`src/rtl/pae_tlb.sv`:
```
// pae_tlb: fully associative, ASID-tagged VPN->PPN translation buffer.
// A request is captured at acceptance, looked up against the entry array in
// the following cycle, and answered with a one-cycle registered response.
// A miss parks the held request until a refill arrives, then replays it.
module pae_tlb #(
  parameter int VPN_W   = 8,
  parameter int PPN_W   = 16,
  parameter int ENTRIES = 8,
  parameter int ASID_W  = 8
) (
  input  logic              clk,
  input  logic              rst,
  input  logic              mmu_enable,
  input  logic              supervisor_mode,
  input  logic [ASID_W-1:0] asid,
  input  logic              req_valid,
  output logic              req_ready,
  input  logic [VPN_W-1:0]  req_vpn,
  output logic              rsp_valid,
  output logic [PPN_W-1:0]  rsp_ppn,
  output logic              rsp_miss,
  output logic              rsp_fault,
  input  logic              fill_valid,
  output logic              fill_ready,
  input  logic [VPN_W-1:0]  fill_vpn,
  input  logic [PPN_W-1:0]  fill_ppn,
  input  logic [ASID_W-1:0] fill_asid,
  input  logic              fill_user,
  input  logic              fill_global,
  input  logic              flush_all,
  input  logic              flush_asid
);

  localparam int IDX_W = $clog2(ENTRIES);

  typedef enum logic [1:0] {RUN, MISS_WAIT, REPLAY} state_e;

  state_e state_q;

  // Entry array
  logic [ENTRIES-1:0] valid_q;
  logic [ENTRIES-1:0] global_q;
  logic [ENTRIES-1:0] user_q;
  logic [VPN_W-1:0]   tag_q     [ENTRIES];
  logic [PPN_W-1:0]   ppn_q     [ENTRIES];
  logic [ASID_W-1:0]  asidTab_q [ENTRIES];
  logic [IDX_W-1:0]   victim_q;

  // Captured request; doubles as the held copy while a miss is outstanding
  logic              lkValid_q;
  logic [VPN_W-1:0]  lkVpn_q;
  logic [ASID_W-1:0] lkAsid_q;
  logic              lkSup_q;
  logic              lkEn_q;

  // Registered response
  logic              rspValid_q;
  logic [PPN_W-1:0]  rspPpn_q;
  logic              rspMiss_q;
  logic              rspFault_q;

  logic              hit;
  logic [PPN_W-1:0]  hitPpn;
  logic              hitUser;
  logic              missPend;
  logic              anyFlush;
  logic              fillFire;
  logic [IDX_W-1:0]  fillSlot;
  logic              useVictim;
  logic [PPN_W-1:0]  rspPpn_d;
  logic              rspMiss_d;
  logic              rspFault_d;

  // Associative match of the captured request against every valid entry
  always_comb begin
    hit     = 1'b0;
    hitPpn  = '0;
    hitUser = 1'b0;
    for (int i = 0; i < ENTRIES; i++) begin
      if (!hit && valid_q[i] && (tag_q[i] == lkVpn_q) &&
          (global_q[i] || (asidTab_q[i] == lkAsid_q))) begin
        hit     = 1'b1;
        hitPpn  = ppn_q[i];
        hitUser = user_q[i];
      end
    end
  end

  // A lookup in flight that is about to miss stalls new requests and fills,
  // so nothing slips past the transition into MISS_WAIT
  assign missPend   = lkValid_q && lkEn_q && !hit && (state_q == RUN);
  assign anyFlush   = flush_all || flush_asid;
  assign req_ready  = (state_q == RUN) && !fill_valid && !anyFlush && !missPend;
  assign fill_ready = (state_q != REPLAY) && !anyFlush && !missPend;
  assign fillFire   = fill_valid && fill_ready;

  // Refill slot: existing match first, then lowest invalid, then victim pointer
  always_comb begin
    logic foundMatch;
    logic foundFree;
    foundMatch = 1'b0;
    foundFree  = 1'b0;
    fillSlot   = victim_q;
    for (int i = 0; i < ENTRIES; i++) begin
      if (!foundMatch && valid_q[i] && (tag_q[i] == fill_vpn) &&
          (global_q[i] || fill_global || (asidTab_q[i] == fill_asid))) begin
        foundMatch = 1'b1;
        fillSlot   = IDX_W'(i);
      end
    end
    if (!foundMatch) begin
      for (int i = 0; i < ENTRIES; i++) begin
        if (!foundFree && !valid_q[i]) begin
          foundFree = 1'b1;
          fillSlot  = IDX_W'(i);
        end
      end
    end
    useVictim = !foundMatch && !foundFree;
  end

  // Response value for the lookup being resolved this cycle
  always_comb begin
    rspPpn_d   = '0;
    rspMiss_d  = 1'b0;
    rspFault_d = 1'b0;
    if (!lkEn_q) begin
      rspPpn_d = PPN_W'(lkVpn_q);
    end else if (!hit) begin
      rspMiss_d = 1'b1;
    end else if (!lkSup_q && !hitUser) begin
      rspFault_d = 1'b1;
    end else begin
      rspPpn_d = hitPpn;
    end
  end

  // Entry array maintenance: flushes win over fills, pointer moves only on evictions
  always_ff @(posedge clk or negedge rst) begin
    if (!rst) begin
      valid_q  <= '0;
      global_q <= '0;
      user_q   <= '0;
      victim_q <= '0;
      for (int i = 0; i < ENTRIES; i++) begin
        tag_q[i]     <= '0;
        ppn_q[i]     <= '0;
        asidTab_q[i] <= '0;
      end
    end else if (flush_all) begin
      valid_q <= '0;
    end else if (flush_asid) begin
      for (int i = 0; i < ENTRIES; i++) begin
        if (!global_q[i] && (asidTab_q[i] == asid)) begin
          valid_q[i] <= 1'b0;
        end
      end
    end else if (fillFire) begin
      valid_q[fillSlot]   <= 1'b1;
      global_q[fillSlot]  <= fill_global;
      user_q[fillSlot]    <= fill_user;
      tag_q[fillSlot]     <= fill_vpn;
      ppn_q[fillSlot]     <= fill_ppn;
      asidTab_q[fillSlot] <= fill_asid;
      if (useVictim) begin
        victim_q <= victim_q + 1'b1;
      end
    end
  end

  // Control FSM with request capture and registered response strobe
  always_ff @(posedge clk or negedge rst) begin
    if (!rst) begin
      state_q    <= RUN;
      lkValid_q  <= 1'b0;
      lkVpn_q    <= '0;
      lkAsid_q   <= '0;
      lkSup_q    <= 1'b0;
      lkEn_q     <= 1'b0;
      rspValid_q <= 1'b0;
      rspPpn_q   <= '0;
      rspMiss_q  <= 1'b0;
      rspFault_q <= 1'b0;
    end else begin
      lkValid_q  <= req_valid && req_ready;
      rspValid_q <= 1'b0;
      rspPpn_q   <= '0;
      rspMiss_q  <= 1'b0;
      rspFault_q <= 1'b0;
      if (req_valid && req_ready) begin
        lkVpn_q  <= req_vpn;
        lkAsid_q <= asid;
        lkSup_q  <= supervisor_mode;
        lkEn_q   <= mmu_enable;
      end
      case (state_q)
        RUN: begin
          if (lkValid_q) begin
            rspValid_q <= 1'b1;
            rspPpn_q   <= rspPpn_d;
            rspMiss_q  <= rspMiss_d;
            rspFault_q <= rspFault_d;
            if (rspMiss_d) begin
              state_q <= MISS_WAIT;
            end
          end
        end
        MISS_WAIT: begin
          if (anyFlush) begin
            state_q <= RUN;
          end else if (fillFire) begin
            state_q <= REPLAY;
          end
        end
        REPLAY: begin
          rspValid_q <= 1'b1;
          rspPpn_q   <= rspPpn_d;
          rspMiss_q  <= rspMiss_d;
          rspFault_q <= rspFault_d;
          state_q    <= rspMiss_d ? MISS_WAIT : RUN;
        end
        default: state_q <= RUN;
      endcase
    end
  end

  assign rsp_valid = rspValid_q;
  assign rsp_ppn   = rspPpn_q;
  assign rsp_miss  = rspMiss_q;
  assign rsp_fault = rspFault_q;

endmodule

```
`config.mk`:
```
export PLATFORM = ihp-sg13g2
export DESIGN_NAME = pae_tlb
export DESIGN_NICKNAME = d
export VERILOG_FILES = /design/src/rtl/pae_tlb.sv
export SDC_FILE = /design/constraint.sdc
export NUM_CORES = 1
export LEC_CHECK = 0
export ABC_AREA = 1
export ABC_CLOCK_PERIOD_IN_PS = 2200
export BUFFER_PORTS_ARGS = -buffer_cell sg13g2_buf_2
export CORE_MARGIN = 22
export CORE_UTILIZATION = 25
export DETAILED_ROUTE_END_ITERATION = 16
export GPL_TIMING_DRIVEN = 0
export PLACE_DENSITY = 0.35
export SKIP_CTS_REPAIR_TIMING = 1
export SLEW_MARGIN = 20
export SYNTH_ARGS = -nofsm -noshare
export SYNTH_HDL_FRONTEND = slang
export SYNTH_SLANG_ARGS = --single-unit
```
`constraint.sdc`:
```
create_clock -name clk -period 2.2 [get_ports clk]
set_clock_uncertainty 0.05 [all_clocks]
set_input_delay 0.22 -clock clk [delete_from_list [all_inputs] [get_ports clk]]
set_output_delay 0.22 -clock clk [all_outputs]
set_load 0.02 [all_outputs]
```
==> results.py, run 1 <==
metrics = {
    "status": {
        "outcome": "complete, but fails checks",
        "violations": "negative setup slack",
    },
    "floorplanning": {
        "coreArea_sq_um": 156000,
        "tap_cells": 0,
        "start_util": 0.253,
        "rows": 104,
        "dieArea_sq_um": 195000,
        "die_w_um": 441,
        "dieHeight_um": 441,
        "io_pins": 79,
    },
    "sta": {
        "fin_hold_ws_ns": 0.126,
        "max_freq_ghz": 0.365,
        "rsz0062_at_grt": "true",
        "slew_headroom": 0.815,
        "fin_tns_setup_ns": -122.89,
        "worstMarginPinSlew_ns": 0.464,
        "drv_slew": 0,
        "hold_viol_final": 0,
        "post-route-period-util": 1.25,
        "finalSetupViolCount": 320,
        "fin_crit_ns": 2.74,
        "drv_fanout": 0,
        "worst_slack_ns": -0.540,
    },
    "routing": {
        "drt_wl_total_um": 142000,
        "ant_nets": 0,
        "first_pass_iters": 5,
        "via_count": 20200,
        "drt_iter0_markers": 1036,
        "wl_per_cell_um": 46.0,
        "drcViolationCount": 0,
        "routed_via_density": 6.56,
    },
    "clock_tree": {
        "clockBufferDepth": 3,
        "htree_levels": 3,
        "cts.sinks": 323,
        "clk_pin_slew_ns": 0.03,
        "clk_latency_ns": 0.30,
        "cts_root_buffer": "buf_16",
        "numCtsBuffers": 50,
        "cts_tree": "built",
    },
    "global_route": {
        "grt_pass1_wl_um": 191000,
        "grt_use_total": 0.0924,
        "grt-ovfl-total": 0,
        "grt_max_degree": 9,
        "antenna_found_initial": 2,
        "grt_pass1_vias": 20000,
    },
    "critical_path": {
        "cpPeakStageDelay_ns": 0.27,
        "worstSetupPathType": "input pin to flip-flop",
        "cp_cell_sequence": "buf_8, buf_1, xnor2_1, nand3_1, nor3_2, nand3_1, nor2_2, inv_2, nand4_1, buf_2, buf_1, nand3_1, nand2_2, nand2_2, nor2_2, buf_8, buf_4, buf_2, buf_1, nand4_1, nand2_2",
        "slowest_stage": "buf_1",
        "cpLargestDelayFamily": "simple AND/OR/NAND/NOR gates",
        "arrival_ns": 2.86,
        "cp.depth": 21,
        "crit_buf_inv": 9,
        "crit_required_ns": 2.32,
        "worstSetupEndpointType": "flip-flop",
        "critPathLaunchType": "input pin",
        "r2r_cells": 19,
        "crit_fanout": 8,
    },
    "synth": {
        "ys_top_cells_by_area": "dfrbpq_1, nand2_1, buf_8",
        "synth.area.mux_share": 0.000459,
        "synth_cell_types": 38,
        "synthXorXnorAreaFrac": 0.0610,
        "yosys.area.top_type": "dfrbpq_1",
        "synth.avg_cell_area_sq_um": 14.9,
        "synth_fp_nets": 2709,
        "synth_common_cells": "nand2_1, dfrbpq_1, nand3_1",
        "synth_top_cell_area_share": 0.401,
        "synthSimpleGateAreaFrac": 0.325,
        "synth-compound-area-share": 0.0576,
        "synth_ff_type": "dfrbpq_1",
        "synth_comb_area_leader": "simple AND/OR/NAND/NOR gates",
        "syn_inst": 2651,
        "ys_seq_area_frac": 0.401,
        "yosysWarnings": 1,
        "ys_ff_latch": 323,
        "syn_area_sq_um": 39500,
        "yosysMostFrequentCell": "nand2_1",
    },
    "placed_design": {
        "pre_cts_slack_ns": -2.12,
        "dp_hpwl_um": 112000,
        "gp_congestion": 0.499,
        "portBuffers": 36,
    },
    "finish": {
        "syn_to_final_growth_pct": 27.3,
        "fillCellCount": 10300,
        "final_util": 0.322,
        "layout.nets": 3132,
        "drive_above_1_share": 0.294,
    },
    "worst_hold_path": {
        "holdPathStages": 3,
        "hold_class": "input pin to flip-flop",
    },
    "pwr": {
        "peakVddDrop_mv": 11.1,
        "power.density_nw_per_um2": 384,
        "p_leak_nw": 7010,
    },
    "job": {
        "maxCapViolCount": 0,
    },
}
[path summary, 6_finish.rpt]
| check | start | endpoint | slack (ns) |
|---|---|---|---|
| max in group asynchronous | rst | tag_q[4]$_DFFE_PN0P_ | 0.66 |
| worst max register to register | tag_q[30]$_DFFE_PN0P_ | ppn_q[126]$_DFFE_PN0P_ | -0.47 |
| worst min-delay path | fill_ppn[9] | ppn_q[73]$_DFFE_PN0P_ | 0.13 |
| worst min register to register | ppn_q[112]$_DFFE_PN0P_ | ppn_q[112]$_DFFE_PN0P_ | 0.24 |
| worst max-delay path | fill_vpn[6] | ppn_q[126]$_DFFE_PN0P_ | -0.54 |
| min in group asynchronous | rst | ppn_q[126]$_DFFE_PN0P_ | 0.57 |
[cell type report]
type	count	area, sq um	share of cell area
diodes	1	5.44	0.000108
plain buffers	294	6100	0.121
clock buffers	58	2630	0.0523
inverters	146	1000	0.0199
multi-input cells	1872	18100	0.360
flip-flops and latches	323	15900	0.316
repair buffers	387	6580	0.131
[registers in the layout, summed over array words and instances (netlist names), 2 cells and up]
| signal | count |
|---|---|
| asidTab_q | 64 |
| global_q | 8 |
| lkAsid_q | 8 |
| lkVpn_q | 8 |
| ppn_q | 128 |
| rsp_ppn | 16 |
| state_q | 2 |
| tag_q | 64 |
| user_q | 8 |
| valid_q | 8 |
| victim_q | 3 |
[layout by cell type (no fill, tap or decap), types with 11 or more instances in the layout]
cell      Yosys  routed
nand2_2     177     255
inv_2        14      14
buf_2        70     128
xor2_1       64      64
inv_4         8      12
buf_16       22     180
nor2_1      159     130
buf_4        77      77
nand2_1     616     538
and2_1       12      11
a22oi_1      64      64
nor2b_1      56      55
dfrbpq_1    323     301
nor2_2       10      39
nor4_1       23      19
o21ai_1      59      59
nand4_1     170     170
buf_1        53     209
inv_1       120     111
buf_8        88     135
nor3_1       31      25
xnor2_1     102     102
nand2b_1     13      13
nand3_1     207     207
a221oi_1     29      29
a21oi_1      60      48
a21oi_2       3      15
dfrbpq_2      0      22
[logic make-up (layout without fill, tap and decap cells)]
family	Yosys count	count (layout)
other cells	0	1
simple gates	1487	1487
compound gates	218	218
flops	323	323
buf+inv	456	885
mux	1	1
xor+xnor	166	166
[worst register-to-register path, delay by kind of cell (launching register included)]
| kind | cells | stage delay, ns |
|---|---|---|
| buffers and inverters | 7 | 0.86 |
| AND/OR/NAND/NOR | 11 | 1.30 |
| flip-flops | 1 | 0.22 |
| XOR/XNOR | 1 | 0.11 |
[power by group]
group	internal [mW]	switching [mW]	total (mW)
sequential	8.96	0.329	9.28
clock	3.83	2.09	5.92
combinational	1.99	2.12	4.11
total	14.8	4.53	19.3
[metrics by stage]
stage               total power [mW]  std cells  instance area [sq um]
detailed placement              12.8       2905                  41400
global route                    20.0       3080                  50300
floorplan                       11.6       2651                  39500
finish                          19.3       3081                  50300
CTS                             18.7       2963                  44000
global placement                12.7       2687                  39800
[layer usage]
metal | GRT usage | vias to the layer above | routed length, um
Metal5 | 0 | - | 49
Metal4 | 0.00308 | 12 | 4690
Metal3 | 0.159 | 544 | 67200
Metal2 | 0.213 | 9868 | 69800
Metal1 | - | 9785 | -
(Power assumes the default switching activity.)
==> inputs of run 2 (changes only) <==
- ABC_AREA: 1 -> default
==> results.py, run 2 <==
metrics = {
    "status": {
        "outcome": "complete, but fails checks",
        "violations": "negative setup slack",
    },
    "critical_path": {
        "worstReg2RegStart": "lkVpn_q[5]$_DFFE_PN0P_",
        "critPathLaunchType": "flip-flop",
        "arrival_ns": 2.49,
        "cp_common_cell": "buf_8",
        "crit-reg2reg-capture": "ppn_q[10]$_DFFE_PN0P_",
        "slowest_stage": "and4_2",
        "worstSetupPathType": "flip-flop to flip-flop",
        "r2r_cells": 17,
        "cpPeakStageDelay_ns": 0.25,
        "worstSetupEndpointType": "flip-flop",
        "crit_required_ns": 2.32,
        "crit_fanout": 8,
        "ff2ff_setup_slack_ns": -0.17,
        "cp_cell_sequence": "buf_8, buf_8, xor2_1, nor3_1, and4_2, a22oi_1, buf_4, and4_2, a21o_1, buf_8, buf_1, nor2_2, nand3_1, buf_8, buf_16, buf_16, mux2_1",
    },
    "floorplanning": {
        "coreArea_sq_um": 135000,
        "start_util": 0.251,
        "dieArea_sq_um": 169000,
        "dieHeight_um": 412,
        "tap_cells": 0,
        "io_pins": 79,
        "rows": 97,
        "die_w_um": 412,
    },
    "worst_hold_path": {
        "holdPathEnd": "lkVpn_q[3]$_DFFE_PN0P_",
        "min_from": "req_vpn[3]",
        "hold_class": "input pin to flip-flop",
        "holdPathStages": 2,
    },
    "clock_tree": {
        "cts.sinks": 323,
        "numCtsBuffers": 50,
        "htree_levels": 3,
        "clockBufferDepth": 3,
        "cts_root_buffer": "buf_16",
        "clk_pin_slew_ns": 0.03,
        "cts_tree": "built",
        "clk_latency_ns": 0.29,
    },
    "finish": {
        "layout_common_cells": "dfrbpq_1, mux2_1, buf_1",
        "layout.nets": 1994,
        "largestRegisters": "ppn_q (128), asidTab_q (64), tag_q (64)",
        "design_area_sq_um": 42200,
        "regMostFlops": "ppn_q",
        "syn_to_final_growth_pct": 25.1,
        "drive_above_1_share": 0.227,
        "largest_reg_flops": 128,
        "diodes": 0,
        "final_common_cell": "dfrbpq_1",
        "final_util": 0.314,
    },
    "global_route": {
        "grt_use_metal3": 0.132,
        "grt_max_degree": 9,
        "grtUsagemetal2": 0.172,
        "grt_use_total": 0.0750,
        "top_usage_layer": "Metal2",
        "grt_pass1_wl_um": 135000,
        "grt-ovfl-total": 0,
        "grtUsagemetal4": 0,
        "grt_pass1_vias": 13700,
        "antenna_found_initial": 1,
    },
    "pwr": {
        "peakVddDrop_mv": 5.96,
        "power.total_mw": 16.9,
        "power.density_nw_per_um2": 401,
        "p_leak_nw": 6150,
    },
    "synth": {
        "synth.avg_cell_area_sq_um": 21.3,
        "synth_common_cells": "dfrbpq_1, mux2_1, xnor2_1",
        "synth_ff_type": "dfrbpq_1",
        "syn_area_sq_um": 33800,
        "synth_top_cell_area_share": 0.468,
        "synth_cell_types": 36,
        "ys_seq_area_frac": 0.468,
        "ys_ff_latch": 323,
        "yosysWarnings": 1,
        "syn_inst": 1588,
        "ys_top_cells_by_area": "dfrbpq_1, mux2_1, xnor2_1",
        "yosysMostFrequentCell": "dfrbpq_1",
        "yosys.area.top_type": "dfrbpq_1",
        "synth_fp_nets": 1646,
    },
    "routing": {
        "drt_wl_total_um": 99900,
        "drcViolationCount": 0,
        "ant_nets": 0,
        "wl_per_cell_um": 51.4,
        "via_count": 12800,
        "routed_via_density": 6.59,
        "drt_iter0_markers": 608,
        "first_pass_iters": 4,
    },
    "placed_design": {
        "pre_cts_slack_ns": -1.56,
        "placedInstanceArea_sq_um": 35100,
        "dp_hpwl_um": 74700,
        "portBuffers": 35,
        "gp_congestion": 0.484,
    },
    "sta": {
        "finalSetupViolCount": 306,
        "worst_slack_ns": -0.175,
        "max_freq_ghz": 0.421,
        "rsz0062_at_grt": "true",
        "drv_fanout": 0,
        "fin_crit_ns": 2.37,
        "drv_slew": 0,
        "hold_viol_final": 0,
        "worstMarginPinSlew_ns": 0.481,
        "slew_headroom": 0.808,
        "post-route-period-util": 1.08,
    },
    "job": {
        "maxCapViolCount": 0,
    },
}
==> run 2: cell types whose count changed after synthesis, sizes merged, moves of 84 or more <==
cell	before	now
nand2	793	38
xnor2	102	191
nor2	169	32
nand4	170	57
buf	310	226
nand3	207	28
mux2	1	291
inv	146	13
==> run 2: worst max-delay path by stage <==
stage | startpoint | to | slack [ns] | cells after the start
detailed placement | lkAsid_q[2]$_DFFE_PN0P_ | rsp_ppn[15]$_DFF_PN0_ | -1.56 | 17
finish | lkVpn_q[5]$_DFFE_PN0P_ | ppn_q[10]$_DFFE_PN0P_ | -0.17 | 17
global route | lkVpn_q[5]$_DFFE_PN0P_ | ppn_q[10]$_DFFE_PN0P_ | -0.34 | 17
CTS | lkAsid_q[2]$_DFFE_PN0P_ | rsp_ppn[15]$_DFF_PN0_ | -1.55 | 17
global placement | rst | asidTab_q[57]$_DFFE_PN0P_ | -2.89 | 1
floorplan | lkAsid_q[1]$_DFFE_PN0P_ | ppn_q[112]$_DFFE_PN0P_ | 0.22 | 16
==> run 2: cells by family after synthesis <==
family / share of synthesized area
xor gates and xnor gates: 0.139
DFF: 0.468
muxes: 0.156
and+or+nand+nor: 0.0825
buffers and inverters: 0.109
AOI/OAI and AO/OA: 0.0453
==> run 2: final cells by class <==
type | instances | area (sq um)
fill | 8630 | 92400
sequential | 323 | 15900
multi-input combinational | 1026 | 14400
timing repair buffer | 324 | 5640
buffer | 198 | 3590
clock buffer | 58 | 2630
inverter | 13 | 76.2
==> run 2: layer usage <==
metal	wire length (um)	vias to the layer above
Metal2	50500	6235
Metal4	1320	2
Metal1	-	6439
Metal3	48100	129
Metal5	14	-
==> run 2: power breakdown <==
part | switching, mW | internal (mW)
Combinational | 1.08 | 1.25
Sequential | 0.199 | 8.55
Clock | 2.03 | 3.83
==> run 2: worst max-delay path, delay by kind of cell (launching register included) <==
family                    cells  cell delay [ns]
buffers and inverters         8             0.76
AOI/OAI and AO/OA             2             0.23
muxes                         1             0.14
and+or+nand+nor               5             0.77
xor gates and xnor gates      1             0.12
DFF                           1             0.18
==> run 2: metrics by stage <==
stage | instances | hold slack, ns | setup TNS [ns]
floorplan | 1588 | 0.212 | 0
global placement | 1623 | 0.244 | -953.49
detailed placement | 1759 | 0.240 | -337.75
CTS | 1817 | 0.0168 | -298.85
global route | 1942 | 0.000775 | -85.67
finish | 1942 | 0.0708 | -36.30
